$ cat config.mk
export PLATFORM = asap7
export DESIGN_NAME = sgd_data_feeder
export DESIGN_NICKNAME = d
export VERILOG_FILES = /design/src/rtl/sgd_data_feeder.sv
export SDC_FILE = /design/constraint.sdc
export NUM_CORES = 2
export LEC_CHECK = 0
export BUFFER_PORTS_ARGS = -buffer_cell BUFx2_ASAP7_75t_R
export CORE_MARGIN = 0.5
export CORE_UTILIZATION = 40
export CORNER = BC
export DETAILED_ROUTE_END_ITERATION = 6
export HOLD_SLACK_MARGIN = 2.0
export SLEW_MARGIN = 10
export SYNTH_ARGS = -nofsm -noshare
export SYNTH_HDL_FRONTEND = slang
export SYNTH_SLANG_ARGS = --single-unit
$ cat constraint.sdc
# times in ps, capacitances in fF
create_clock -name CLK -period 300 [get_ports CLK]
set_input_delay 60 -clock CLK [delete_from_list [all_inputs] [get_ports CLK]]
set_output_delay 60 -clock CLK [all_outputs]
set_load 1 [all_outputs]
$ cat src/rtl/sgd_data_feeder.sv
// Loads a serial word stream into a row store (Y plus features per row) and serves rows to the trainer.
// Optional macro FEEDER_ZERO_PAD_EN: clear unused feature slots when a row is committed.
module sgd_data_feeder #(
  parameter int ADDR_WIDTH   = 12,
  parameter int MAX_FEATURES = 15,
  parameter int LENGTH       = 16,
  parameter int DATA_WIDTH   = LENGTH*(MAX_FEATURES+1),
  parameter int DP           = 10
) (
  input  logic                         CLK,
  input  logic                         RST,
  input  logic                         load_start,
  input  logic [3:0]                   feat,
  input  logic [ADDR_WIDTH-1:0]        data_points,
  input  logic [LENGTH-1:0]            in_word,
  input  logic                         in_valid,
  output logic                         in_ready,
  input  logic [ADDR_WIDTH-1:0]        addr,
  output logic signed [DATA_WIDTH-1:0] data,
  output logic                         loaded,
  output logic                         err
);
  localparam int NS  = MAX_FEATURES + 1;
  localparam int WCW = $clog2(NS + 1);
  localparam int DPW = (DP > 1) ? $clog2(DP) : 1;
`ifdef FEEDER_ZERO_PAD_EN
  localparam bit ZERO_PAD = 1'b1;
`else
  localparam bit ZERO_PAD = 1'b0;
`endif

  typedef enum logic [1:0] {IDLE, LOAD, SERVE, ERR} state_e;

  state_e                     state_q, state_d;
  logic [WCW-1:0]             feat_q, feat_d, word_cnt_q, word_cnt_d;
  logic [ADDR_WIDTH-1:0]      npts_q, npts_d, row_cnt_q, row_cnt_d;
  logic [NS-1:0][LENGTH-1:0]  rowbuf_q, rowbuf_d;
  logic [DATA_WIDTH-1:0]      data_q, data_d;
  logic                       loaded_q, loaded_d, err_q, err_d;

  logic                       hs, commit, dp_bad;
  logic [WCW-1:0]             feat_clamp;
  logic [NS-1:0][LENGTH-1:0]  rd_words;
  logic [DPW-1:0]             wr_idx, rd_idx;

  assign in_ready = (state_q == LOAD);
  assign data     = data_q;
  assign loaded   = loaded_q;
  assign err      = err_q;

  // A restart request wins over a word offered in the same cycle.
  assign hs     = (state_q == LOAD) && in_valid && !load_start;
  assign commit = hs && (word_cnt_q == feat_q) && !RST;
  assign wr_idx = row_cnt_q[DPW-1:0];
  assign rd_idx = addr[DPW-1:0];
  assign dp_bad = (data_points == '0) || (32'(data_points) > DP);

  always_comb begin
    feat_clamp = WCW'(MAX_FEATURES);
    if (32'(feat) <= MAX_FEATURES) feat_clamp = WCW'(feat);
  end

  always_comb begin
    state_d    = state_q;
    feat_d     = feat_q;
    npts_d     = npts_q;
    word_cnt_d = word_cnt_q;
    row_cnt_d  = row_cnt_q;
    rowbuf_d   = rowbuf_q;
    err_d      = err_q;
    case (state_q)
      IDLE, LOAD, SERVE: begin
        if (load_start) begin
          if (dp_bad) begin
            state_d = ERR;
            err_d   = 1'b1;
          end else begin
            state_d    = LOAD;
            feat_d     = feat_clamp;
            npts_d     = data_points;
            word_cnt_d = '0;
            row_cnt_d  = '0;
          end
        end else if (hs) begin
          for (int j = 0; j < NS; j++)
            if (word_cnt_q == WCW'(j)) rowbuf_d[j] = in_word;
          if (word_cnt_q == feat_q) begin
            word_cnt_d = '0;
            row_cnt_d  = row_cnt_q + ADDR_WIDTH'(1);
            if (row_cnt_q == npts_q - ADDR_WIDTH'(1)) state_d = SERVE;
          end else begin
            word_cnt_d = word_cnt_q + WCW'(1);
          end
        end
      end
      default: ;
    endcase
  end

  always_comb begin
    loaded_d = (state_q == SERVE) && !load_start;
    data_d   = '0;
    if (loaded_d && (addr < npts_q))
      for (int j = 0; j < NS; j++)
        data_d[DATA_WIDTH-1-LENGTH*j -: LENGTH] = rd_words[j];
  end

  always_ff @(posedge CLK) begin
    if (RST) begin
      state_q    <= IDLE;
      feat_q     <= '0;
      npts_q     <= '0;
      word_cnt_q <= '0;
      row_cnt_q  <= '0;
      rowbuf_q   <= '0;
      data_q     <= '0;
      loaded_q   <= 1'b0;
      err_q      <= 1'b0;
    end else begin
      state_q    <= state_d;
      feat_q     <= feat_d;
      npts_q     <= npts_d;
      word_cnt_q <= word_cnt_d;
      row_cnt_q  <= row_cnt_d;
      rowbuf_q   <= rowbuf_d;
      data_q     <= data_d;
      loaded_q   <= loaded_d;
      err_q      <= err_d;
    end
  end

  // One storage column per slot; the last word bypasses the row buffer on commit.
  for (genvar j = 0; j < NS; j++) begin : g_slot
    logic [LENGTH-1:0] slot_mem [DP];
    logic [LENGTH-1:0] wdata;
    logic              we;
    always_comb begin
      wdata = (word_cnt_q == WCW'(j)) ? in_word : rowbuf_q[j];
      we    = commit && ((WCW'(j) <= feat_q) || ZERO_PAD);
      if (WCW'(j) > feat_q) wdata = '0;
    end
    always_ff @(posedge CLK) begin
      if (we) slot_mem[wr_idx] <= wdata;
    end
    assign rd_words[j] = slot_mem[rd_idx];
  end
endmodule
==> results.md <==
- The CTS tree is done.
- The most used routing layer in global routing is M2.
- The remaining routing DRC violations is 0.
- The row count is 266.
- The global-route wire length before repair is 72,400 µm.
- The area overhead of the layout relative to synthesis is 6.40%.
- Across the VDD grid, the largest voltage drop is 7.11 mV.
- The worst setup path is launched from a register.
- During I/O placement, the number of pins put on the boundary was 307.
- The setup clock skew after layout is 12.7 ps.
- The cell count after synthesis came out at 16,200.
- The flow ran to the end, but the final reports show violations.
- The number of design-rule violations left by the first detailed-router iteration is 2,774.
- The total global routing track utilization is 10.8%.
- The number of sinks on the clock net is 3,109.
- The top cell types in the final layout, fill and taps aside, are NAND2x1_ASAP7_75t_R, DFFHQNx1_ASAP7_75t_R, OA21x2_ASAP7_75t_R, INVx1_ASAP7_75t_R, OA211x2_ASAP7_75t_R.
- The sequential fraction of the synthesis area is 43.7%.
- The class of the most critical setup path is reg -> reg.
- After the flow finishes, the layout carries non-filler instances totaling 17,100.
- The post-synthesis cell area is 2080 µm².
- The class of the most critical hold timing path is in -> reg.
- CTS built an H-tree with a depth of 4.
- The post-detailed-placement half-perimeter wirelength is 33,300 µm.
- STA classifies the critical path endpoint as a register.
- The wire length on M2 is 21,400 µm.
- Walking the worst path, the cells encountered are OR2x2 > AO221x2 > OR5x2 > BUFx6f > OR3x2 > BUFx6f > NAND2x1 > OA21x2.
- After detailed routing, the average wire length per cell comes to 2.93 µm.
- The top-area cell type share of the netlist area is 43.7%.
- The biggest area contributor in the post-synthesis netlist is DFFHQNx1_ASAP7_75t_R.
- The routability congestion estimate from global placement is 0.572.
- The first detailed-routing pass ran for 6 iterations.
- The overall power is 0.0355 W.
- The CTS clock-pin slew for the worst setup and hold paths is 15 ps.
- The diode insertion count for antenna repair is 0.
- The launch point of the worst reg-to-reg path is feat_q[2].
- Power spread over the standard cell area amounts to 16,100 nW/µm².
- The startpoint identified for the worst hold timing path is in_word[8].
- In this run the horizontal extent of the chip is 73.0 µm.
- The post-route netlist has 38.7% of its cells at a drive strength greater than 1.
- Counting flops and latches in the post-synthesis netlist gives 3,109.
- The total length of routed M3 wires is 24,100 µm.
- After layout, the minimum clock period comes to 300 ps.
- The data arrival time of the worst path is 391 ps.
- The total via count in the routed design is 138,000.
- Averaged over all synthesized cells, the footprint is 0.128 µm².
- The final critical path takes up 100% of the cycle.
- The final reports fail on setup timing.
- The dominant register cell in the synthesized netlist is DFFHQNx1_ASAP7_75t_R.
- For this run, global-route usage on M4 was measured as 1.94%.
- Headroom to the max-slew limit came out at 25.4%.
- The fill cell total of the finished layout is 24,800.
- The critical path starts at feat_q[2].
- For this configuration, the core starts out at a cell density of 40.2%.
- The most frequent cell on the critical path is BUFx6f_ASAP7_75t_R.
- The post-detailed-routing wire length is 50,100 µm.
- Along the worst path, the maximum fanout reaches 20.
- The slew at the pin with the worst max-slew slack is 239 ps.
- The number of nets in the synthesized netlist is 16,300.
- The total negative setup slack is -0.509 ps.
- The via count of the first global-routing pass came to 117,000.
- The placed instances occupy a cell area of 2110 µm².
- Buffers inserted during clock tree synthesis total 172.
- The die outline area is 5330 µm².
- The delay contributed by the slowest stage of the critical path is 48 ps.
- The count of pins over their slew limit came to 0.
- The final global-route overflow total is 0.
- The area of all placed cells without fillers is 2210 µm².
- The number of nets with antenna violations after routing is 0.
- STA puts the critical path data required time at 390 ps.
- Including well taps, the total number of placed cells is 16,700.
- In the routed layout, each cell is associated on average with a via count of 8.09.
- Summed over all cells, the static leakage comes to 1610 nW.
- The number of I/O port buffers is 306.
- The clock root buffer is BUFx16f_ASAP7_75t_R.
- Global routing consumed, on the M2 layer, 27.5% of the routing resources.
- The library cell used most frequently in the layout, excluding fill and tap cells, is NAND2x1_ASAP7_75t_R.
- The synthesized netlist contains 40 unique library cells.
- The final layout contains 16,200 nets.
- The worst-case setup margin in the final layout is -0.495 ps.
- The slowest stage of the critical path belongs to the cell OR5x2_ASAP7_75t_R.
- The number of endpoints failing setup at the final stage is 2.
- The chip height is 73.0 µm.
- The maximum number of pins on one net before global-route repair is 88.
- For this run, the number of Yosys warnings is 1.
- The core region is 5170 µm².
- In the global route stage, M3 resource usage came out at 22.1%.
- The total length of routed M4 wires is 3840 µm.
- Derived from the worst setup path, the maximum achievable clock frequency is 3330 MHz.
- The count of endpoints failing hold in the final timing report is 0.
- No sink is reached through more buffers than the 4 on the longest clock path.
- At the later pin of the worst-skew pair, clock insertion delay measures 107 ps.
- The tool flagged a number of max-cap violations equal to 0.
- After synthesis, the cell types taking the most area are DFFHQNx1_ASAP7_75t_R, NAND2x1_ASAP7_75t_R, OA21x2_ASAP7_75t_R, OA211x2_ASAP7_75t_R, BUFx2_ASAP7_75t_R.
- The async set-reset flop share out of synthesis is 0%.
## synth_stat cells, drive strengths merged (145+ instances only)
| master | number |
|---|---|
| OA21 | 2834 |
| DFFHQN | 3109 |
| NOR2 | 195 |
| NAND2 | 3868 |
| AO21 | 597 |
| AND3 | 275 |
| AOI21 | 145 |
| OR3 | 547 |
| AND2 | 286 |
| OR2 | 151 |
| INV | 1305 |
| BUF | 1550 |
| OA211 | 1281 |
## kinds of logic after synthesis
logic type | share of synthesized area, %
xor+xnor | 0.147
buf+inv | 8.84
simple gates | 22.7
fa+ha+maj | 0.0126
flops | 43.7
compound gates | 24.7
## worst max-delay path, delay by kind of cell, from the launching register on
| family | cells | cell delay, ps |
|---|---|---|
| flops | 1 | 46 |
| compound gates | 2 | 47 |
| buf+inv | 2 | 41 |
| simple gates | 4 | 123 |
## per-stage QoR
step / setup WS [ps] / utilization (%) / hold WS [ps]
after floorplan: 22.2 / - / 40.1
after global placement: -43.0 / 40.8 / 43.8
after detailed placement: -41.7 / 40.8 / 43.9
after CTS: 1.82 / 42.7 / 2.10
after global routing: -0.376 / 42.7 / 21.2
final: -0.495 / 42.7 / 31.6
## final timing paths
| kind | to | slack, ps | cells after the start |
|---|---|---|---|
| worst max-delay path | g_slot[2].slot_mem[2][9] | -0.5 | 8 |
| worst min-delay path | g_slot[5].slot_mem[5][8] | 32 | 5 |
| worst max register to register | g_slot[2].slot_mem[2][9] | -0.5 | 8 |
| worst min register to register | row_cnt_q[7] | 44 | 1 |
## registers in the layout, summed over array words and instances, names as in the netlist, 2 cells and up
register / cells
g_slot.slot_mem: 2560
data: 256
rowbuf_q: 256
npts_q: 12
row_cnt_q: 12
word_cnt_q: 5
feat_q: 4
state_q: 2
## where the power goes
part | switching, W | internal (W) | leakage [nW] | total (W)
clock | 0.00595 | 0.00907 | 96.0 | 0.0150
combinational | 0.00173 | 0.00193 | 1080 | 0.00367
sequential | 0.000503 | 0.0163 | 427 | 0.0168
## cell type report
cell class	instances	area, µm²	area share (%)
Multi-Input combinational cell	10300	986	44.6
Sequential cell	3109	907	41.0
Timing Repair Buffer	1309	139	6.29
Clock buffer	269	91.0	4.12
Inverter	1305	57.2	2.59
Tap cell	800	23.3	1.06
Clock inverter	42	5.45	0.247
## metal layers
metal | vias up | share of wire [%]
M4 | 574 | 7.7
M7 | - | 0.016
M6 | 2 | 0
M3 | 5913 | 48
M1 | 52900 | -
M5 | 2 | 1.5
M2 | 78900 | 43
## repair_timing
item | in CTS | in global routing
gates resized for setup | 1 | 9
cloned | 0 | 1
endpoints found under the hold margin | 122 | 0
setup buffers | 3 | 5
hold buffers | 53 | 0
setup endpoints to repair | 66 | 367
pin swaps | 1 | 6
Power figures use the tool's default switching activity.
